[config.mk]
export PLATFORM = ihp-sg13g2
export DESIGN_NAME = fcims_order_ctrl
export DESIGN_NICKNAME = d
export VERILOG_FILES = /design/src/rtl/fcims_order_ctrl.sv
export SDC_FILE = /design/constraint.sdc
export NUM_CORES = 1
export LEC_CHECK = 0
export BUFFER_PORTS_ARGS = -buffer_cell sg13g2_buf_4
export CORE_UTILIZATION = 30
export CTS_CLUSTER_DIAMETER = 150
export CTS_CLUSTER_SIZE = 5
export DETAILED_ROUTE_END_ITERATION = 16
export PLACE_DENSITY_LB_ADDON = 0.1
export SYNTH_ARGS = -nofsm -noshare
export SYNTH_HDL_FRONTEND = slang
export SYNTH_SLANG_ARGS = --single-unit
[constraint.sdc]
create_clock -name clk -period 3.5 [get_ports clk]
set_input_delay 0.35 -clock clk [delete_from_list [all_inputs] [get_ports clk]]
set_output_delay 0.35 -clock clk [all_outputs]
set_load 0.005 [all_outputs]
[src/rtl/fcims_order_ctrl.sv]
// FCIMS order sequencer: round-robin grant over four requesters, shift-add
// price x quantity, then a checked sale/restock commit to the stock register.
module fcims_order_ctrl #(
  parameter int unsigned QW        = 4,
  parameter int unsigned PW        = 4,
  parameter int unsigned STOCK_RST = 0
) (
  input  logic             clk,
  input  logic             reset,
  input  logic             cfg_we,
  input  logic [PW-1:0]    cfg_price,
  input  logic [3:0]       req,
  input  logic [3:0]       op,
  input  logic [4*QW-1:0]  qty,
  output logic [3:0]       gnt,
  output logic             busy,
  output logic             done,
  output logic [1:0]       done_id,
  output logic [PW+QW-1:0] total,
  output logic             err,
  output logic [QW-1:0]    stock,
  output logic [PW-1:0]    price
);

  localparam int unsigned TW = PW + QW;
  localparam int unsigned CW = (QW > 1) ? $clog2(QW) : 1;

  typedef enum logic [1:0] {S_IDLE, S_MUL, S_COMMIT} state_t;

  state_t         r_state, w_next;
  logic [1:0]     r_ptr, r_win;
  logic           r_op;
  logic [QW-1:0]  r_qty;
  logic [PW-1:0]  r_psnap;
  logic [TW-1:0]  r_acc;
  logic [CW-1:0]  r_cnt;
  logic [3:0]     r_gnt;
  logic           r_done;
  logic [1:0]     r_done_id;
  logic [TW-1:0]  r_total;
  logic           r_err;
  logic [QW-1:0]  r_stock;
  logic [PW-1:0]  r_price;

  logic           w_found;
  logic [1:0]     w_win;
  logic           w_last;
  logic [TW-1:0]  w_addend;
  logic [QW:0]    w_sum;
  logic           w_ok;

  // Search starts one past the last winner, so the last winner has lowest priority.
  always_comb begin
    logic [1:0] idx;
    idx     = '0;
    w_found = 1'b0;
    w_win   = r_ptr;
    for (int unsigned k = 1; k <= 4; k++) begin
      idx = r_ptr + 2'(k);
      if (!w_found && req[idx]) begin
        w_found = 1'b1;
        w_win   = idx;
      end
    end
  end

  always_comb begin
    w_last   = (r_cnt == CW'(QW - 1));
    w_addend = r_qty[r_cnt] ? (TW'(r_psnap) << r_cnt) : '0;
    w_sum    = {1'b0, r_stock} + {1'b0, r_qty};
    w_ok     = r_op ? !w_sum[QW] : (r_qty <= r_stock);
  end

  always_comb begin
    w_next = r_state;
    case (r_state)
      S_IDLE:   if (w_found) w_next = S_MUL;
      S_MUL:    if (w_last)  w_next = S_COMMIT;
      S_COMMIT: w_next = S_IDLE;
      default:  w_next = S_IDLE;
    endcase
  end

  always_ff @(posedge clk or negedge reset) begin
    if (!reset) r_state <= S_IDLE;
    else        r_state <= w_next;
  end

  always_ff @(posedge clk or negedge reset) begin
    if (!reset) begin
      r_ptr     <= 2'd3;
      r_win     <= '0;
      r_op      <= 1'b0;
      r_qty     <= '0;
      r_psnap   <= '0;
      r_acc     <= '0;
      r_cnt     <= '0;
      r_gnt     <= '0;
      r_done    <= 1'b0;
      r_done_id <= '0;
      r_total   <= '0;
      r_err     <= 1'b0;
      r_stock   <= QW'(STOCK_RST);
      r_price   <= '0;
    end else begin
      r_gnt  <= '0;
      r_done <= 1'b0;
      if (cfg_we) r_price <= cfg_price;
      case (r_state)
        S_IDLE: begin
          if (w_found) begin
            r_gnt   <= 4'b0001 << w_win;
            r_ptr   <= w_win;
            r_win   <= w_win;
            r_op    <= op[w_win];
            r_qty   <= qty[w_win*QW +: QW];
            r_psnap <= r_price;
            r_acc   <= '0;
            r_cnt   <= '0;
          end
        end
        S_MUL: begin
          r_acc <= r_acc + w_addend;
          r_cnt <= r_cnt + CW'(1);
        end
        S_COMMIT: begin
          r_done    <= 1'b1;
          r_done_id <= r_win;
          if (w_ok) begin
            r_total <= r_acc;
            r_err   <= 1'b0;
            r_stock <= r_op ? w_sum[QW-1:0] : (r_stock - r_qty);
          end else begin
            r_total <= '0;
            r_err   <= 1'b1;
          end
        end
        default: ;
      endcase
    end
  end

  assign gnt     = r_gnt;
  assign busy    = (r_state != S_IDLE);
  assign done    = r_done;
  assign done_id = r_done_id;
  assign total   = r_total;
  assign err     = r_err;
  assign stock   = r_stock;
  assign price   = r_price;

endmodule
* Word-level counts from Yosys, hierarchy flattened
Cells that the tools add are included.
W data, S select, Z words.
** Storage, ports and cells
- Flip-flop bits (word level) :: 49
- Bits in latches :: 0
- Bits in writable memories :: 0
- ROM bits :: 0
- Word-level logic and storage cells :: 86
- Memories :: 0
** Cells by class
- $add $sub $neg :: 7
- Multipliers :: 0
- Div/mod/pow operators :: 0
- Magnitude comparators :: 7
- Equality and inequality tests :: 5
- Shifts and indexed selects :: 3
- Mux-type cells :: 35
- Bitwise operators :: 0
- Reduce and logical (&&, ||, !) cells :: 14
** Operators by type and width (count)
- $mux W8 :: 3
- $lt A2 B3 Y1 const B :: 6
- $pmux W8 S2 :: 1
- $shiftx A16 B5 Y4 :: 1
- $mux W2 :: 7
- $mux W1 :: 13
- $bmux W1 S2 :: 6
- $mux W4 :: 3
- $add A8 B8 Y8 :: 1
- $pmux W2 S2 :: 2
- $reduce_and A2 Y1 :: 4
- $shl A4 B2 Y8 :: 1
- $add A4 B4 Y5 :: 1
- $add A2 B1 Y2 const B :: 2
- $add A2 B2 Y2 const B :: 2
- $eq A2 B2 Y1 const B :: 2
- $le A4 B4 Y1 :: 1
- $logic_not A1 Y1 :: 4
- $ne A2 B2 Y1 const B :: 2
- $reduce_bool A2 Y1 :: 2
- $shl A1 B2 Y4 const A :: 1
- $sub A4 B4 Y4 :: 1
- $logic_and A1 B1 Y1 :: 3
- $eq A2 B1 Y1 const B :: 1
- $logic_not A2 Y1 :: 1

* Longest topological paths before layout
Gate-level depths: netlist of run 1.
- Word-level depth :: 16
- Mapped depth :: 9
- Mapped depth without buffers :: 7

* Worst setup path after synthesis of run 1
No wires, ideal clock.
- Path type :: register to register
- From :: register r_qty[2]
- To :: register r_acc[6]
- Data arrival time :: 1.555 ns
- Setup slack :: 1.821 ns
- Cell stages (with the launch flop) :: 9
- Period minus slack after synthesis :: 1.679 ns
- Path through :: dfrbpq_1 buf_16 and2_1 mux4_1 and2_1 or4_1 a221oi_1 mux2_1 or4_1
** On the way
- Word-level cells in the longest chain between the ends :: 5
** Ends and longest elaborated chain
- start, declared :: line 33 : logic [QW-1:0] r_qty;
- start signal, assigned :: line 116 : r_qty <= qty[w_win*QW +: QW];
- $bmux W1 S2 :: line 69 : w_addend = r_qty[r_cnt] ? (TW'(r_psnap) << r_cnt) : '0;
- $mux W1 (implied by the code) :: line 69
- $mux W8 :: line 69
- $add A8 B8 Y8 :: line 123 : r_acc <= r_acc + w_addend;
- $pmux W8 S2 :: line 109 : case (r_state)
- end signal, assigned :: line 123
- end, declared :: line 35 : logic [TW-1:0] r_acc;
Every way passes these cells. The select of a mux whose other input is x is not followed.
A chain may end at the register's enable or synchronous reset.

* Worst setup path after layout of run 1
- From :: register r_cnt[0]
- To :: register r_acc[6]
** On the way
- Word-level cells in the longest chain between the ends :: 5
- Elaborated cells on any way between the ends :: 6
** Ends and longest elaborated chain
- start, declared :: line 36 : logic [CW-1:0] r_cnt;
- start signal, assigned :: line 124 : r_cnt <= r_cnt + CW'(1);
- $bmux W1 S2 :: line 69
- $mux W1 (implied by the code) :: line 69
- $mux W8 (*) :: line 69
- $add A8 B8 Y8 (*) :: line 123
- $pmux W8 S2 (*) :: line 109
Mark *: on every way between the ends. The rest lies on a longest branch, timed or not. The select of a mux whose other input is x is not followed.

==> flow_summary.ini, run 1 <==
[finish]
fin_nets = 436
seq_area_um2 = 2400
multi_input_area_um2 = 2670
drive_gt1_frac = 0.176
fillers = 1110
area_growth_pct = 18.0
fin_util = 0.369
n_antenna_cell = 0

[yosys]
synth-seq-area-share = 0.449
syn_area_um2 = 5340
yosys.area_share.simple = 0.236
synth_top_area_cell = dfrbpq_1
synth_ff_type = dfrbpq_1
yosysMostFrequentCell = dfrbpq_1
synth_top_area_share = 0.449
synth.distinct_cells = 36
synthTopCellsByArea = dfrbpq_1, nand2_1, o21ai_1
ys_ff_latch = 49
synthTopCellsByCount = dfrbpq_1, nand2_1, o21ai_1
synthXorXnorAreaFrac = 0.0217
yosys_warnings = 1
synth_comb_area_leader = simple AND/OR/NAND/NOR gates
syn_inst = 332
synth-compound-area-share = 0.159
muxShareOfSynthArea = 0.0839
syn_nets = 363
avgSynthCellArea_um2 = 16.1

[sta]
tns_ps = 0
fin_ws_ps = 1380
min_period_ps = 2120
hold_viol = 0
fin_crit_sh = 0.607
drv_fanout = 0
slew-limit-headroom = 0.859
rsz0062_at_grt = no
worst_pin_slew_ps = 353
max_freq_ghz = 0.471
setup-violations-final = 0
final_max_slew_viol_count = 0
skew_ps = 4.84

[floorplanning]
core-area_um2 = 17100
initial_utilization = 0.313
rows = 34
dieArea_um2 = 28400
io_pins = 56
tapCellCount = 0
dieWidth_um = 168
die_h_um = 168

[power]
power_mw = 2.32
vdd_drop_max_mv = 3.04
p_leak_nw = 705
power_density_nw_per_um2 = 367

[drt]
firstDrtPassIters = 4
post_drt_wl_per_cell_um = 27.4
routed_via_density = 6.32
drtIter0Drc = 160
totalWireLength_um = 11200
vias = 2590
post-route-drc-count = 0
postRouteAntennaNets = 0

[clocking]
root_buffer = buf_4
cts_htree_levels = 3
cts_setup_buffers = 0
clkTransAtPathRegs_ps = 50
numCtsBuffers = 9
clk_latency_ps = 230
cts.path.max_buffers = 2
post_cts_resized = 0
cts_tree = built
cts_sinks = 49
hold_buffers = 0

[setup_path]
end_kind = flip-flop
startpoint = r_cnt[0]
arrival_ps = 2250
r2r_end = r_acc[6]
reg2reg_slack_ps = 1380
critPathKind = reg2reg
worst_r2r_path_depth = 9
crit_required_ps = 3620
worst-path-max-fanout = 8
crit_path_start_kind = flip-flop
r2r-start = r_cnt[0]

[placed_design]
post-place-ws_ps = 1420
io_buffer_count = 55
finalWeightedCongestion = 0.494
hpwlAfterDp_um = 9080

[grt]
antenna_found_initial = 0
grt_pass1_vias = 2851
grt_max_degree = 9
track_usage = 0.0563
grt_pass1_wl_um = 18400
globalRoute.totalOverflow = 0

[min_path]
holdCritPathClass = in2async

[flow_run]
maxCapViolCount = 0

[outcome]
outcome = completed
==> how the worst max path moves through the flow <==
stage                     to  slack (ps)  cells after the start
finish              r_acc[6]        1380                      9
global route        r_acc[6]        1230                      9
floorplan           r_acc[6]        1820                      8
CTS                 r_acc[6]        1420                      9
global placement    r_acc[6]        1500                      9
detailed placement  r_acc[6]        1420                      9
==> kinds of logic (layout without fill, tap and decap cells) <==
group | after synthesis | in the layout
xor+xnor | 8 | 8
simple gates | 140 | 140
buf+inv | 35 | 113
mux | 18 | 18
compound gates | 82 | 82
flops | 49 | 49
==> cells in the final DEF (no fill, tap or decap), types with 6 or more instances in the layout <==
master	netlist	layout
nor2_1	20	20
a21oi_1	22	22
nand3_1	14	14
mux4_1	6	6
a21o_1	10	10
o21ai_1	31	31
buf_1	10	19
nand2_1	40	40
dfrbpq_1	49	49
mux2_1	11	11
and2_1	13	13
a22oi_1	9	9
buf_4	0	64
a221oi_1	9	9
nor3_1	10	10
and3_1	8	8
inv_1	22	29
==> power by group <==
group	internal, mW	switching [mW]
Combinational	0.450	0.450
Sequential	1.04	0.148
Clock	0.101	0.128
==> flip-flops by register name, indices dropped and copies added (netlist names) <==
signal   count
r_acc        8
total        8
gnt          4
price        4
r_psnap      4
r_qty        4
stock        4
done_id      2
r_cnt        2
r_ptr        2
r_state      2
r_win        2
done         1
err          1
r_op         1
==> critical path, stage by stage (launching register included) <==
cell	delay, ps
dfrbpq_1	250
buf_1	170
buf_1	150
nor2b_1	50
a22oi_1	180
a221oi_1	150
or4_1	270
a221oi_1	340
mux2_1	240
or4_1	200
==> per-stage QoR <==
stage	hold slack, ps	cell area (µm²)	cells
after detailed placement	278	6140	394
after floorplan	270	5340	332
final	289	6310	410
after global placement	274	6140	394
after CTS	277	6310	410
after global routing	261	6310	410
==> area by class of cell <==
| cell class | instances | share of cell area |
|---|---|---|
| Clock inverter | 7 | 0.00604 |
| Multi-Input combinational cell | 248 | 0.424 |
| Sequential cell | 49 | 0.381 |
| Clock buffer | 9 | 0.0207 |
| Timing Repair Buffer | 74 | 0.148 |
| Inverter | 23 | 0.0201 |
==> layer usage <==
metal,part of all wire,GRT usage,up-vias,wire length [µm]
Metal1,-,-,1372,-
Metal2,0.54,0.140,1175,6110
Metal3,0.44,0.0906,43,4990
Metal4,0.011,0,0,128
Metal5,0,0,-,0
No activity file was read; power rests on OpenSTA's default activity.
==> inputs of run 2 (changes only) <==
==> constraint.sdc (replaced) <==
create_clock -name clk -period 1.8 [get_ports clk]
set_input_delay 0.18 -clock clk [delete_from_list [all_inputs] [get_ports clk]]
set_output_delay 0.18 -clock clk [all_outputs]
set_load 0.005 [all_outputs]
==> flow_summary.ini, run 2 (synthesized netlist as in run 1, its figures left out) <==
[finish]
n_antenna_cell = 0
fin_area_um2 = 6380
drive_gt1_frac = 0.179
final_common_cell = buf_4
fin_util = 0.374
fin_nets = 446
area_growth_pct = 19.5
layout.cells.non_filler = 420
final_cell_mix = buf_4, dfrbpq_1, nand2_1, o21ai_1, inv_1

[placed_design]
finalWeightedCongestion = 0.484
place_area_um2 = 6210
dp.cells = 403
io_buffer_count = 55
hpwlAfterDp_um = 9470
post-place-ws_ps = 120

[grt]
grt_pass1_wl_um = 18700
grt_max_degree = 9
grt_pass1_vias = 2735
antenna_found_initial = 0
track_usage = 0.0583
globalRoute.totalOverflow = 0

[floorplanning]
dieWidth_um = 168
die_h_um = 168
core-area_um2 = 17100
io_pins = 56
dieArea_um2 = 28400
tapCellCount = 0
rows = 34
initial_utilization = 0.313

[setup_path]
crit_required_ps = 1920
critPathBufInv = 1
arrival_ps = 1810
crit_path_start_kind = flip-flop
r2r-start = r_qty[1]
cp_common_cell = or4_1
end_kind = flip-flop
critPathKind = reg2reg
cpLargestDelayFamily = simple AND/OR/NAND/NOR gates
startpoint = r_qty[1]
slowest_stage = or4_1
worstPathCellList = and2_2 > mux4_1 > and2_1 > or4_1 > a221oi_1 > buf_1 > a21oi_1 > or4_1
slowest_delay_ps = 260
worst-path-max-fanout = 7

[clocking]
root_buffer = buf_4
cts_tree = built
clkTransAtPathRegs_ps = 50
cts.path.max_buffers = 2
clk_latency_ps = 240
cts_htree_levels = 3
cts_sinks = 49
numCtsBuffers = 9
hold_buffers = 0

[sta]
tns_ps = 0
drv_fanout = 0
worst_pin_slew_ps = 361
setup-violations-final = 0
skew_ps = 4.95
fin_crit_sh = 0.940
rsz0062_at_grt = no
slew-limit-headroom = 0.856
min_period_ps = 1690
final_max_slew_viol_count = 0
hold_viol = 0
fin_ws_ps = 108
whs_ps = 126
max_freq_ghz = 0.591

[power]
p_leak_nw = 694
power_density_nw_per_um2 = 720
power_mw = 4.60
vdd_drop_max_mv = 7.13

[min_path]
holdCritPathClass = in2reg
hp-start = cfg_price[0]

[drt]
vias = 2666
routed_via_density = 6.35
post_drt_wl_per_cell_um = 28.1
postRouteAntennaNets = 0
totalWireLength_um = 11800
drtIter0Drc = 154
post-route-drc-count = 0
firstDrtPassIters = 4

[outcome]
outcome = completed

[flow_run]
maxCapViolCount = 0
run 2: report_power, final:
| group | switching, mW | total, mW | internal, mW |
|---|---|---|---|
| sequential | 0.268 | 2.29 | 2.02 |
| clock | 0.267 | 0.464 | 0.196 |
| combinational | 0.936 | 1.84 | 0.905 |
| total | 1.47 | 4.60 | 3.13 |
run 2: what timing repair did:
action / CTS / global route
setup endpoints to repair: 0 / 2
setup buffers: 0 / 1
resized for setup: 0 / 1
run 2: worst reg2reg max path, stage delays in order, from the launching register on:
cell      delay [ps]
dfrbpq_1         240
and2_2           120
mux4_1           200
and2_1           100
or4_1            260
a221oi_1         210
buf_1            150
a21oi_1           90
or4_1            200
run 2: worst paths after layout:
check / end / depth (start not counted) / slack (ps)
max: r_acc[6] / 8 / 110
min in group asynchronous: r_psnap[3] / 1 / 160
max reg2reg: r_acc[6] / 8 / 110
min reg2reg: total[4] / 2 / 290
max in group asynchronous: total[2] / 3 / 1200
min: price[0] / 2 / 130
run 2: final cells by class:
type                            count  area, µm²
Fill cell                        1130      10700
Multi-Input combinational cell    248       2670
Sequential cell                    49       2400
Timing Repair Buffer               84       1010
Clock buffer                        9        131
Inverter                           23        127
Clock inverter                      7       38.1
run 2: metal layers:
layer	track usage	wire, µm
Metal2	0.148	6330
Metal3	0.0914	5300
Metal4	0	171
Metal5	0	0
==> inputs of run 3 (changes only) <==
--- a/config.mk
+++ b/config.mk
@@ -6,11 +6,13 @@
 export NUM_CORES = 1
 export LEC_CHECK = 0
 export BUFFER_PORTS_ARGS = -buffer_cell sg13g2_buf_4
-export CORE_UTILIZATION = 30
+export CAP_MARGIN = 10
+export CORE_UTILIZATION = 51
 export CTS_CLUSTER_DIAMETER = 150
 export CTS_CLUSTER_SIZE = 5
 export DETAILED_ROUTE_END_ITERATION = 16
 export PLACE_DENSITY_LB_ADDON = 0.1
+export SLEW_MARGIN = 0
 export SYNTH_ARGS = -nofsm -noshare
 export SYNTH_HDL_FRONTEND = slang
 export SYNTH_SLANG_ARGS = --single-unit
==> flow_summary.ini, run 3 (synthesized netlist as in run 1, its figures left out) <==
[outcome]
outcome = completed

[floorplanning]
dieWidth_um = 137
dieArea_um2 = 18900
io_pins = 56
initial_utilization = 0.534
rows = 26
tapCellCount = 0
die_h_um = 137
core-area_um2 = 10000

[finish]
area_growth_pct = 19.6
layout.cells.non_filler = 421
final_common_cell = buf_4
n_antenna_cell = 0
drive_gt1_frac = 0.173
fin_nets = 447
final_cell_mix = buf_4, dfrbpq_1, nand2_1, o21ai_1

[clocking]
root_buffer = buf_4
cts_tree = built
clk_latency_ps = 230
cts.path.max_buffers = 2
cts_htree_levels = 3
numCtsBuffers = 9
cts_sinks = 49
clkTransAtPathRegs_ps = 60

[sta]
max_freq_ghz = 0.586
skew_ps = 10.5
hold_viol = 0
drv_fanout = 0
final_max_slew_viol_count = 0
slew-limit-headroom = 0.869
worst_pin_slew_ps = 328
fin_crit_sh = 0.949
tns_ps = 0
setup-violations-final = 0
min_period_ps = 1710
rsz0062_at_grt = no

[drt]
vias = 2630
postRouteAntennaNets = 0
wl_metal3_um = 4660
drt-metal2-wl_um = 5540
post_drt_wl_per_cell_um = 25.1
drtIter0Drc = 127
totalWireLength_um = 10600
metal4_length_um = 366
routed_via_density = 6.25
post-route-drc-count = 0
firstDrtPassIters = 4

[power]
p_comb_frac = 0.401
pwr-share-seq = 0.501
p_switching_mw = 1.41
clkPwrFrac = 0.099
p_int_mw = 3.11
p_leak_nw = 260
vdd_drop_max_mv = 9.22
power_density_nw_per_um2 = 709
p_sw_frac = 0.312

[setup_path]
reg2reg_slack_ps = 90
crit_required_ps = 1910
cpLargestDelayFamily = simple AND/OR/NAND/NOR gates
arrival_ps = 1810
worstPathCellList = and2_1 > mux4_1 > and2_1 > or4_1 > a221oi_1 > buf_2 > a21oi_1 > or4_1
worst-path-max-fanout = 6
critPathBufInv = 1
slowest_delay_ps = 250
end_kind = flip-flop
crit_path_start_kind = flip-flop
slowest_stage = or4_1
critPathKind = reg2reg

[grt]
globalRoute.totalOverflow = 0
grt_pass1_vias = 2668
grt_pass1_wl_um = 17200
antenna_found_initial = 0
track_usage = 0.0789
grt_max_degree = 9

[flow_run]
maxCapViolCount = 0

[placed_design]
finalWeightedCongestion = 0.538
io_buffer_count = 55
hpwlAfterDp_um = 8600
dp.cells = 405

[min_path]
holdCritPathClass = in2reg
## run 3: per-layer routing
layer,up-vias,part of all wire,global-route usage
Metal4,0,0.035,0.000490
Metal2,1175,0.52,0.202
Metal1,1394,-,-
Metal3,61,0.44,0.123
Metal5,-,0,0
## run 3: repair_timing
action,CTS,global route
gates resized for setup,0,1
setup endpoints to repair,0,2
setup buffers,0,0
hold buffers,0,0
## run 3: cell type report
type | count | area (µm²)
inverter | 23 | 127
clock buffer | 9 | 131
clock inverter | 7 | 38.1
fill | 533 | 3610
multi-input combinational | 248 | 2670
sequential | 49 | 2400
timing repair buffer | 85 | 1020
## run 3: worst paths after layout
path	startpoint	to	depth (start not counted)
max	r_psnap[0]	r_acc[6]	8
min	cfg_price[2]	price[2]	2
max reg2reg	r_psnap[0]	r_acc[6]	8
min reg2reg	total[0]	total[0]	2
max in group asynchronous	reset	done_id[0]	3
min in group asynchronous	reset	price[3]	1
## run 3: stage by stage
stage / hold slack [ps] / util / total power [mW] / setup WS (ps) / area (µm²)
2_1_floorplan: 270 / - / 3.53 / 121 / 5340
3_3_place_gp: 275 / 0.622 / 4.07 / 178 / 6220
3_5_place_dp: 278 / 0.622 / 4.11 / 125 / 6220
4_1_cts: 132 / 0.639 / 4.56 / 98.0 / 6390
5_1_grt: 120 / 0.639 / 4.85 / 3.06 / 6390
6_report: 143 / 0.639 / 4.53 / 92.3 / 6390
## run 3: worst reg2reg max path, stage by stage, from the launching register on
cell and delay (ps):
dfrbpq_1 230, and2_1 110, mux4_1 240, and2_1 110
or4_1 250, a221oi_1 230, buf_2 150, a21oi_1 70
or4_1 190
## run 3: power groups by stage
stage	clock (mW)	sequential, mW	combinational [mW]
after floorplan	0	2.23	1.30
after global placement	0	2.28	1.79
after detailed placement	0	2.29	1.81
after CTS	0.461	2.27	1.83
after global routing	0.502	2.32	2.03
final	0.446	2.27	1.82
